### config.mk
export PLATFORM = asap7
export DESIGN_NAME = complex_fir_coeff_loader
export DESIGN_NICKNAME = d
export VERILOG_FILES = /design/src/rtl/complex_fir_coeff_loader.sv
export SDC_FILE = /design/constraint.sdc
export NUM_CORES = 1
export LEC_CHECK = 0
export ABC_AREA = 1
export BUFFER_PORTS_ARGS = -buffer_cell BUFx2_ASAP7_75t_R
export CAP_MARGIN = 25
export CORE_ASPECT_RATIO = 1.75
export CORE_MARGIN = 1
export CORE_UTILIZATION = 46
export CORNER = WC
export CTS_BUF_LIST = BUFx16f_ASAP7_75t_R
export CTS_CLUSTER_SIZE = 12
export DETAILED_ROUTE_END_ITERATION = 6
export GPL_TIMING_DRIVEN = 0
export PLACE_DENSITY = 0.72
export SETUP_SLACK_MARGIN = 50.0
export SLEW_MARGIN = 5
export SYNTH_ARGS = -nofsm -noshare
export SYNTH_HDL_FRONTEND = slang
export SYNTH_SLANG_ARGS = --single-unit
### constraint.sdc
# times in ps, capacitances in fF
create_clock -name clock -period 1230 [get_ports clock]
set_clock_uncertainty 10 [all_clocks]
set_input_delay 369 -clock clock [delete_from_list [all_inputs] [get_ports clock]]
set_output_delay 369 -clock clock [all_outputs]
set_load 5 [all_outputs]
### src/rtl/complex_fir_coeff_loader.sv
// Multi-bank complex coefficient RAM with a valid/ready tap streamer for the complex FIR load port.
// Optional feature: define COEFF_CONJUGATE_EN to add a per-stream saturating conjugate of Im.
`timescale 1ns/1ps
module complex_fir_coeff_loader #(
  parameter int LENGTH     = 20,
  parameter int DATA_WIDTH = 18,
  parameter int NUM_BANKS  = 2,
  parameter int ADDR_WIDTH = 10,
  parameter int BANK_WIDTH = 4
) (
  input  logic                  clock,
  input  logic                  reset,
  input  logic                  wrEnable,
  input  logic [BANK_WIDTH-1:0] wrBank,
  input  logic [ADDR_WIDTH-1:0] wrAddr,
  input  logic [DATA_WIDTH-1:0] wrDataRe,
  input  logic [DATA_WIDTH-1:0] wrDataIm,
  input  logic                  loadStart,
  input  logic [BANK_WIDTH-1:0] loadBank,
`ifdef COEFF_CONJUGATE_EN
  input  logic                  conjugate,
`endif
  input  logic                  coeffReady,
  output logic                  coeffValid,
  output logic [DATA_WIDTH-1:0] coeffOutRe,
  output logic [DATA_WIDTH-1:0] coeffOutIm,
  output logic                  coeffLast,
  output logic                  coeffSetFlag,
  output logic                  busy,
  output logic                  error
);

  localparam int MEM_DEPTH = NUM_BANKS * LENGTH;
  localparam int MEM_AW    = (MEM_DEPTH > 1) ? $clog2(MEM_DEPTH) : 1;
  localparam int CNT_W     = ADDR_WIDTH + 1;
  localparam logic [CNT_W-1:0]      LEN_LIM  = CNT_W'(LENGTH);
  localparam logic [CNT_W-1:0]      LAST_IDX = CNT_W'(LENGTH - 1);
  localparam logic [BANK_WIDTH:0]   BANK_LIM = (BANK_WIDTH + 1)'(NUM_BANKS);

  typedef enum logic [1:0] {ST_IDLE, ST_LOAD, ST_DONE} state_t;
  state_t state_reg, state_next;

  logic [2*DATA_WIDTH-1:0] mem [MEM_DEPTH];
  logic [2*DATA_WIDTH-1:0] rd_data_reg;
  logic [BANK_WIDTH-1:0]   bank_reg;
  logic [CNT_W-1:0]        issue_reg;
  logic                    valid_reg;
  logic                    last_reg;
  logic                    flag_reg;
  logic                    error_reg;

  logic              wr_accept, wr_reject;
  logic              start_accept, start_reject;
  logic              handshake, last_xfer, fetch;
  logic [MEM_AW-1:0] wr_index, rd_index;
  logic signed [DATA_WIDTH-1:0] im_raw, im_eff;

  assign wr_accept = wrEnable
                   && ({1'b0, wrBank} < BANK_LIM)
                   && ({1'b0, wrAddr} < LEN_LIM)
                   && !((state_reg == ST_LOAD) && (wrBank == bank_reg));
  assign wr_reject = wrEnable && !wr_accept;

  assign start_accept = loadStart && (state_reg != ST_LOAD) && ({1'b0, loadBank} < BANK_LIM);
  assign start_reject = loadStart && !start_accept;

  assign handshake = valid_reg && coeffReady;
  assign last_xfer = handshake && last_reg;
  // Refill the output register whenever it is empty or being drained, so taps flow at one per cycle.
  assign fetch = (state_reg == ST_LOAD) && (!valid_reg || coeffReady) && (issue_reg < LEN_LIM);

  assign wr_index = MEM_AW'(int'(wrBank) * LENGTH + int'(wrAddr));
  assign rd_index = MEM_AW'(int'(bank_reg) * LENGTH + int'(issue_reg));

  // RAM has no reset; the read register doubles as the output holding register under backpressure.
  always_ff @(posedge clock) begin
    if (wr_accept) begin
      mem[wr_index] <= {wrDataRe, wrDataIm};
    end
    if (fetch) begin
      rd_data_reg <= mem[rd_index];
    end
  end

  always_ff @(posedge clock) begin
    if (reset) begin
      state_reg <= ST_IDLE;
    end else begin
      state_reg <= state_next;
    end
  end

  always_comb begin
    state_next = state_reg;
    case (state_reg)
      ST_IDLE, ST_DONE: if (start_accept) state_next = ST_LOAD;
      ST_LOAD:          if (last_xfer) state_next = ST_DONE;
      default:          state_next = ST_IDLE;
    endcase
  end

  always_ff @(posedge clock) begin
    if (reset) begin
      bank_reg  <= '0;
      issue_reg <= '0;
      valid_reg <= 1'b0;
      last_reg  <= 1'b0;
      flag_reg  <= 1'b0;
      error_reg <= 1'b0;
    end else begin
      error_reg <= wr_reject || start_reject;
      if (start_accept) begin
        bank_reg  <= loadBank;
        issue_reg <= '0;
        valid_reg <= 1'b0;
        last_reg  <= 1'b0;
        flag_reg  <= 1'b0;
      end else if (state_reg == ST_LOAD) begin
        if (last_xfer) begin
          valid_reg <= 1'b0;
          last_reg  <= 1'b0;
          flag_reg  <= 1'b1;
        end else if (fetch) begin
          valid_reg <= 1'b1;
          last_reg  <= (issue_reg == LAST_IDX);
          issue_reg <= issue_reg + 1'b1;
        end
      end
    end
  end

  assign im_raw = rd_data_reg[DATA_WIDTH-1:0];

`ifdef COEFF_CONJUGATE_EN
  localparam logic signed [DATA_WIDTH-1:0] IM_MIN = {1'b1, {(DATA_WIDTH-1){1'b0}}};
  localparam logic signed [DATA_WIDTH-1:0] IM_MAX = {1'b0, {(DATA_WIDTH-1){1'b1}}};
  logic conj_reg;

  always_ff @(posedge clock) begin
    if (reset) begin
      conj_reg <= 1'b0;
    end else if (start_accept) begin
      conj_reg <= conjugate;
    end
  end

  // The most negative value has no positive twin, so it saturates.
  assign im_eff = !conj_reg ? im_raw : ((im_raw == IM_MIN) ? IM_MAX : -im_raw);
`else
  assign im_eff = im_raw;
`endif

  assign coeffValid   = valid_reg;
  assign coeffLast    = last_reg;
  assign coeffOutRe   = valid_reg ? rd_data_reg[2*DATA_WIDTH-1:DATA_WIDTH] : '0;
  assign coeffOutIm   = valid_reg ? im_eff : '0;
  assign coeffSetFlag = flag_reg;
  assign busy         = (state_reg == ST_LOAD);
  assign error        = error_reg;

endmodule
==> reports/qor.yml, run 1 <==
placement:
  place_area_sq_um: 1443
  dp_hpwl_um: 38130
  port_buffers: 62
  placed_cells: 12030
  gp_congestion: 0.7549
global_route:
  busiest_layer: "M3"
  grt_pass1_wl_um: 64930
  grt_pass1_vias: 92200
  m2_usage_pct: 27.89
  gr-total-overflow: 0
  grt_max_degree: 13
  grt_use_total_pct: 16.92
  grtUsagem3_pct: 38.36
  gr-usage-m4_pct: 3.579
layout:
  diodes: 0
  largest_reg_flops: 1440
  final_cell_mix: "OAI21x1, DFFHQNx1, INVx1"
  fin_area_sq_um: 1493
  utilization_pct: 48.62
  fin_nets: 11570
  drive_gt1_share_pct: 12.52
  fillers: 15080
  fin_cells: 12190
  final_common_cell: "OAI21x1"
  area_growth_pct: 5.191
clocking:
  cts_sinks: 1497
  numCtsBuffers: 150
  cts_setup_buffers: 0
  insertion_delay_ps: 165
  ctsHoldBuffers: 0
  cts_buffer_depth: 4
  cts_resized: 0
  htree_levels: 4
  tritoncts: "done"
  ctsRootBufferMaster: "BUFx16f"
  cts.reportedPaths.clkPinSlew_ps: 16
critical_path:
  cp_cell_sequence: "BUFx2 -> NAND2x1 -> FAx1 -> INVx1 -> FAx1 -> BUFx2 -> INVx1 -> NAND3x1 -> BUFx2 -> BUFx2 -> OAI21x1 -> NAND2x1"
  critPathLaunchType: "input port"
  path_buf_inv: 6
  cpMostUsedCell: "BUFx2"
  cp.depth: 12
  worstSetupEndpointType: "register"
  crit_path_top_delay_cell: "NAND3x1"
  rr_worst_depth: 11
  cp.arrival_ps: 1143
  path_max_fanout: 10
  critical_path_required_ps: 1345
  critical_path_class: "in2reg"
  critical_path.top_delay_family: "buffers and inverters"
  crit_path_max_incr_delay_ps: 146
synth:
  syn_area_sq_um: 1419
  synth.distinct_cells: 35
  yosys_warnings: 1
  synth.net_count: 11350
  synth-seq-cells: 1497
  ys_seq_area_share_pct: 30.76
  syn_avg_cell_area_sq_um: 0.1257
  synth_cells: 11290
floorplanning:
  num_rows: 271
  core-area_sq_um: 3070
  start_util_pct: 46.22
  num_io_pins: 100
  dieArea_sq_um: 3320
  die_x_um: 43.98
  die_h_um: 75.47
sta:
  slew_violations: 0
  finalCritPeriodShare_pct: 83.56
  setup_violations: 0
  min_period_ps: 1028
  max_freq_mhz: 972.9
  rsz0062_at_grt: "false"
  worst_pin_slew_ps: 284.1
  max-slew-margin-rel_pct: 11.21
  finalHoldViolCount: 0
  fin_hold_ws_ps: 69.83
pwr:
  ir_worst_vdd_mv: 1.379
  p_total_mw: 2.760
  power.density_nw_per_um2: 1849
  p_leak_nw: 17580
routing:
  drt-m2-wl_um: 12610
  totalWireLength_um: 48240
  wl_m4_um: 4272
  drtIter0Drc: 1558
  wl_per_cell_um: 3.958
  vias: 101900
  wl_m3_um: 25540
  drc: 0
  vias_per_cell: 8.356
  drtAntennaViolNets: 0
  drtPass1Iterations: 5
min_path:
  hold_path_depth: 1
  min_path_type: "reg2reg"
run:
  maxCapViolCount: 0
status:
  status: "finished, final reports clean"
==> cells by family (layout without fill, tap and decap cells) <==
logic type	after synthesis	after routing	share of synthesized area, %
adders and majority gates	4	4	0.05754
AOI/OAI and AO/OA	2902	2902	23.91
DFF	1497	1497	30.76
and+or+nand+nor	4262	4262	33.89
xor gates and xnor gates	21	21	0.2394
buffers and inverters	2604	2825	11.15
==> Yosys cell counts <==
cell type	n	area, sq um
OAI21x1	2203	257.0
DFFHQNx1	1497	436.5
INVx1	1475	64.52
NAND2x1	1459	127.6
NAND3x1	1442	231.3
NOR2x1	1216	106.4
BUFx2	728	53.07
AOI21x1	440	51.32
BUFx3	227	19.86
AO21x1	146	12.77
AND3x1	77	6.736
AOI211x1	70	12.25
BUFx4	61	6.226
BUFx4f	59	6.882
AND2x2	42	3.674
BUFx6f	38	5.540
AOI22x1	35	5.103
XOR2x2	14	2.245
NOR3x2	11	3.208
BUFx5	8	0.9331
NAND2x2	8	1.166
OA21x2	5	0.5103
XNOR2x2	5	0.8019
FAx1	4	0.8165
INVx2	4	0.2333
BUFx12f	3	0.7873
OA211x2	3	0.3499
NOR2x2	2	0.2916
OR3x1	2	0.1750
AND5x1	1	0.1166
INVx6	1	0.1166
OR2x2	1	0.08748
OR4x1	1	0.1021
XNOR2x1	1	0.1750
XOR2x1	1	0.1750
==> routing by layer <==
layer,share of wire (%),vias up
M1,-,36230
M5,12,20
M4,8.9,1463
M3,53,6557
M6,0.025,6
M2,26,57580
M7,0.015,-
==> path summary, 6_finish.rpt <==
kind / endpoint / startpoint / slack (ps)
min reg2reg: issue_reg[6]$_SDFFE_PP0P_ / issue_reg[6]$_SDFFE_PP0P_ / 70
max reg2reg: rd_data_reg[15]$_DFFE_PP_ / bank_reg[0]$_SDFFE_PP0P_ / 316
min: issue_reg[6]$_SDFFE_PP0P_ / issue_reg[6]$_SDFFE_PP0P_ / 70
max: mem[11][15]$_DFFE_PP_ / wrBank[0] / 202
==> where the power goes <==
group	internal [mW]	switching, mW
logic	0.0862	0.354
registers	1.16	0.0105
clock network	0.659	0.470
==> worst register-to-register path: stages (launching register included) <==
cell,delay (ps)
DFFHQNx1,72
BUFx3,43
XOR2x2,44
BUFx2,71
INVx1,151
BUFx2,137
BUFx2,126
AOI21x1,38
OAI21x1,64
AOI21x1,55
OAI21x1,62
AOI21x1,28
==> per-stage QoR <==
stage,setup WS [ps],TNS (ps)
2_1_floorplan,229.6,0
6_report,202.2,0
3_3_place_gp,-118.5,-18471
4_1_cts,209.3,0
5_1_grt,175.9,0
3_5_place_dp,34.41,0
==> area by class of cell <==
class                           instances  area [sq um]  area share [%]
Inverter                             1480         64.87           4.346
Clock inverter                          6        0.7873         0.05275
Tap cell                              678         19.77           1.325
Clock buffer                          151         48.43           3.245
Multi-Input combinational cell       7189         824.3           55.22
Sequential cell                      1497         436.5           29.24
Buffer                               1124         93.30           6.250
Timing Repair Buffer                   64         4.666          0.3126
(Power assumes the default switching activity.)
==> run 2, diff against run 1 <==
Clock period 1230 ps to 1015 ps, I/O delays scaled along.
==> reports/qor.yml, run 2 (synthesis results as in run 1) <==
critical_path:
  worstSetupEndpointType: "register"
  path_buf_inv: 6
  cpMostUsedCell: "BUFx2"
  r2r_end: "rd_data_reg[15]$_DFFE_PP_"
  critPathLaunchType: "input port"
  crit_path_top_delay_cell: "NAND3x2"
  rr_worst_depth: 11
  crit_path_max_incr_delay_ps: 104
  r2r_slack_ps: 99
  path_max_fanout: 10
  cp_cell_sequence: "BUFx2 -> NAND2x1 -> FAx1 -> INVx1 -> FAx1 -> BUFx2 -> INVx1 -> NAND3x2 -> BUFx2 -> BUFx2 -> OAI21x1 -> NAND2x1"
  critical_path_required_ps: 1130
  cp.arrival_ps: 1033
  critical_path.top_delay_family: "buffers and inverters"
  critical_path_class: "in2reg"
  worstReg2RegStart: "bank_reg[0]$_SDFFE_PP0P_"
min_path:
  min_to: "issue_reg[6]$_SDFFE_PP0P_"
  hp-start: "issue_reg[6]$_SDFFE_PP0P_"
  hold_path_depth: 1
  min_path_type: "reg2reg"
clocking:
  ctsRootBufferMaster: "BUFx16f"
  insertion_delay_ps: 165
  cts_resized: 0
  cts_setup_buffers: 0
  htree_levels: 4
  cts.reportedPaths.clkPinSlew_ps: 16
  ctsHoldBuffers: 0
  tritoncts: "done"
  numCtsBuffers: 150
  cts_sinks: 1497
  cts_buffer_depth: 4
pwr:
  p_total_mw: 3.340
  power.density_nw_per_um2: 2238
  ir_worst_vdd_mv: 1.665
  p_leak_nw: 17580
routing:
  vias_per_cell: 8.345
  drtIter0Drc: 1559
  drtPass1Iterations: 6
  wl_per_cell_um: 3.959
  wl_m3_um: 25560
  drtAntennaViolNets: 0
  drc: 0
  vias: 101700
  wl_m4_um: 4221
  drt-m2-wl_um: 12660
  totalWireLength_um: 48250
layout:
  drive_gt1_share_pct: 12.53
  largest_reg_flops: 1440
  utilization_pct: 48.62
  final_common_cell: "OAI21x1"
  final_cell_mix: "OAI21x1, DFFHQNx1, INVx1"
  diodes: 0
  area_growth_pct: 5.200
  fin_nets: 11570
sta:
  min_period_ps: 918.0
  setup_violations: 0
  slew_violations: 0
  max-slew-margin-rel_pct: 23.74
  worst_pin_slew_ps: 244.0
  worst_slack_ps: 96.96
  finalHoldViolCount: 0
  finalCritPeriodShare_pct: 90.45
  rsz0062_at_grt: "false"
  max_freq_mhz: 1089
  fin_hold_ws_ps: 69.83
global_route:
  grt_max_degree: 13
  grt_pass1_vias: 92200
  grt_pass1_wl_um: 64930
  grt_use_total_pct: 16.92
  gr-total-overflow: 0
placement:
  port_buffers: 62
  gp_congestion: 0.7549
  dp_hpwl_um: 38130
  post-place-ws_ps: -116.1
floorplanning:
  num_rows: 271
  start_util_pct: 46.22
  dieArea_sq_um: 3320
  num_io_pins: 100
  die_x_um: 43.98
  core-area_sq_um: 3070
  die_h_um: 75.47
run:
  maxCapViolCount: 0
status:
  status: "finished, final reports clean"
[run 2: cell types whose count changed in the layout (fill, tap and decap cells not counted)]
cell,before,now
NAND3x1,1442,1441
NAND3x2,0,1
[run 2: worst max-delay path by stage]
stage          depth (start not counted)                     to  startpoint
2_1_floorplan                         10   mem[8][15]$_DFFE_PP_   wrAddr[3]
3_3_place_gp                          11  mem[11][19]$_DFFE_PP_   wrBank[0]
3_5_place_dp                          12  mem[11][15]$_DFFE_PP_   wrBank[0]
4_1_cts                               12  mem[11][17]$_DFFE_PP_   wrBank[0]
5_1_grt                               12  mem[11][18]$_DFFE_PP_   wrBank[0]
6_report                              12  mem[11][15]$_DFFE_PP_   wrBank[0]
[run 2: cell type report]
class	count	area [sq um]
Clock inverter	6	0.7873
Multi-Input combinational cell	7189	824.4
Buffer	1124	93.30
Tap cell	678	19.77
Fill cell	15080	1577
Clock buffer	151	48.43
Timing Repair Buffer	64	4.666
Inverter	1480	64.87
Sequential cell	1497	436.5
[run 2: power by group]
part           leakage [nW]  total, mW  internal, mW  switching (mW)
combinational         12700      0.547         0.105           0.429
clock                  1080       1.37         0.798           0.569
sequential             3770       1.43          1.41          0.0127
total                 17600       3.34          2.31            1.01
[run 2: layer usage]
layer  global-route usage [%]  share of wire [%]  vias to the layer above
M7                          0              0.085                        -
M5                      12.38                 12                       22
M3                      38.36                 53                     6518
M1                          -                  -                    36230
M2                      27.89                 26                    57490
M4                      3.579                8.7                     1447
M6                          0              0.039                        8
[run 2: worst register-to-register path: stages, from the launching register on]
cell and delay (ps):
DFFHQNx1 72, BUFx3 43, XOR2x2 44, BUFx2 70, INVx1 155, BUFx2 138, BUFx2 127, AOI21x1 38
OAI21x1 64, AOI21x1 54, OAI21x1 61, AOI21x1 28
[run 2: per-stage QoR]
stage,area (sq um),setup TNS [ps],instances
2_1_floorplan,1419,0,11290
3_3_place_gp,1443,-165278,12030
3_5_place_dp,1443,-18939,12030
4_1_cts,1493,0,12190
5_1_grt,1493,0,12190
6_report,1493,0,12190
==> run 3, diff against run 2 <==
Settings changed: GPL_TIMING_DRIVEN 0 to not set, REMOVE_ABC_BUFFERS set to 1.
==> reports/qor.yml, run 3 (synthesis results as in run 1) <==
status:
  status: "finished, final reports clean"
routing:
  drtAntennaViolNets: 0
  vias_per_cell: 8.350
  drc: 0
  drtIter0Drc: 1419
  vias: 97760
  wl_per_cell_um: 3.079
  totalWireLength_um: 36040
  drtPass1Iterations: 6
critical_path:
  worstReg2RegStart: "issue_reg[0]$_SDFFE_PP0P_"
  cp.arrival_ps: 551
  critPathLaunchType: "register"
  cp_cell_sequence: "BUFx5 -> NOR2x1 -> BUFx2"
  rr_worst_depth: 10
  crit_path_max_incr_delay_ps: 171
  worstSetupEndpointType: "output pin"
  r2r_slack_ps: 250
  crit_path_top_delay_cell: "DFFHQNx3"
  critical_path_class: "reg2out"
  path_max_fanout: 17
  r2r_end: "rd_data_reg[23]$_DFFE_PP_"
  critical_path_required_ps: 701
layout:
  fin_nets: 11070
  final_common_cell: "OAI21x1"
  diodes: 0
  area_growth_pct: 3.292
  largest_reg_flops: 1440
  fin_cells: 11710
  final_cell_mix: "OAI21x1, DFFHQNx1, INVx1"
  drive_gt1_share_pct: 8.686
floorplanning:
  die_x_um: 43.98
  die_h_um: 75.47
  core-area_sq_um: 3070
  num_rows: 271
  num_io_pins: 100
  start_util_pct: 46.22
  dieArea_sq_um: 3320
sta:
  max-slew-margin-rel_pct: 1.220
  setup_violations: 0
  max_freq_mhz: 1155
  rsz0062_at_grt: "false"
  min_period_ps: 865.5
  slew_violations: 0
  finalHoldViolCount: 0
  fin_tns_setup_ps: 0
  finalCritPeriodShare_pct: 85.27
  worst_pin_slew_ps: 316.1
min_path:
  min_to: "issue_reg[6]$_SDFFE_PP0P_"
  min_path_type: "reg2reg"
  hp-start: "issue_reg[6]$_SDFFE_PP0P_"
  hold_path_depth: 1
clocking:
  cts_setup_buffers: 0
  cts_resized: 0
  cts_buffer_depth: 4
  cts_sinks: 1497
  ctsHoldBuffers: 0
  insertion_delay_ps: 156
  ctsRootBufferMaster: "BUFx16f"
  cts.reportedPaths.clkPinSlew_ps: 16
  tritoncts: "done"
  numCtsBuffers: 150
  htree_levels: 4
global_route:
  grt_use_total_pct: 12.76
  gr-usage-m4_pct: 1.673
  grt_pass1_vias: 89860
  grtUsagem3_pct: 29.63
  m2_usage_pct: 27.78
  gr-total-overflow: 0
  busiest_layer: "M3"
  grt_pass1_wl_um: 53200
  grt_max_degree: 66
pwr:
  p_leak_nw: 17220
  power.density_nw_per_um2: 2254
  ir_worst_vdd_mv: 1.469
placement:
  placed_cells: 11540
  gp_congestion: 0.5807
  dp_hpwl_um: 22490
  port_buffers: 99
run:
  maxCapViolCount: 0
## run 3: cell types whose count changed in the layout (fill, tap and decap cells not counted), moves of 3 or more
cell / delta
BUFx3: -93
DFFHQNx3: +3
BUFx6f: +118
BUFx4: -61
BUFx12f: -3
BUFx16f: +6
BUFx5: +93
DFFHQNx1: -3
BUFx2: -492
INVx1: +9
INVx4: +5
BUFx4f: -59
INVx8: -5
## run 3: area by class of cell
class	instances	area, sq um
tap	678	19.77
multi-input combinational	7189	824.7
clock buffer	157	50.36
clock inverter	15	0.6707
sequential	1497	436.6
inverter	1480	65.51
fill	14570	1604
timing repair buffer	691	68.12
## run 3: per-layer routing
layer,share of wire (%),routed length [um]
M7,0.022,8
M2,33,11750
M3,55,19730
M4,11,3787
M5,2.1,745
M6,0.058,21
## run 3: worst max-delay path by stage
stage / start / endpoint / slack (ps) / cells after the start
after floorplan: issue_reg[0]$_SDFFE_PP0P_ / rd_data_reg[0]$_DFFE_PP_ / -11576 / 8
after global placement: wrBank[0] / mem[3][11]$_DFFE_PP_ / 46 / 12
after detailed placement: wrBank[0] / mem[3][11]$_DFFE_PP_ / 43 / 12
after CTS: coeffValid$_SDFFE_PP0P_ / coeffOutRe[3] / 121 / 3
after global routing: coeffValid$_SDFFE_PP0P_ / coeffOutRe[9] / 129 / 3
final: coeffValid$_SDFFE_PP0P_ / coeffOutRe[3] / 149 / 3
## run 3: per-stage QoR
| step | utilization (%) | power, mW | hold WS, ps | instance area [sq um] | setup WS [ps] |
|---|---|---|---|---|---|
| floorplan | - | 1.774 | 66.19 | 1326 | -11576 |
| global placement | 46.08 | 1.951 | 68.50 | 1415 | 45.69 |
| detailed placement | 46.08 | 1.954 | 69.83 | 1415 | 42.52 |
| CTS | 47.74 | 3.302 | 71.02 | 1466 | 121.1 |
| global route | 47.74 | 3.360 | 72.28 | 1466 | 128.6 |
| finish | 47.74 | 3.304 | 69.82 | 1466 | 149.5 |
## run 3: critical path, delay by kind of cell (launching register included)
kind,cells,cell delay [ps]
AND/OR/NAND/NOR,1,49
buffers and inverters,2,152
flip-flops,1,171
## run 3: where the power goes
part,switching [mW],internal [mW]
clock,0.554,0.828
sequential,0.0117,1.41
combinational,0.391,0.0933
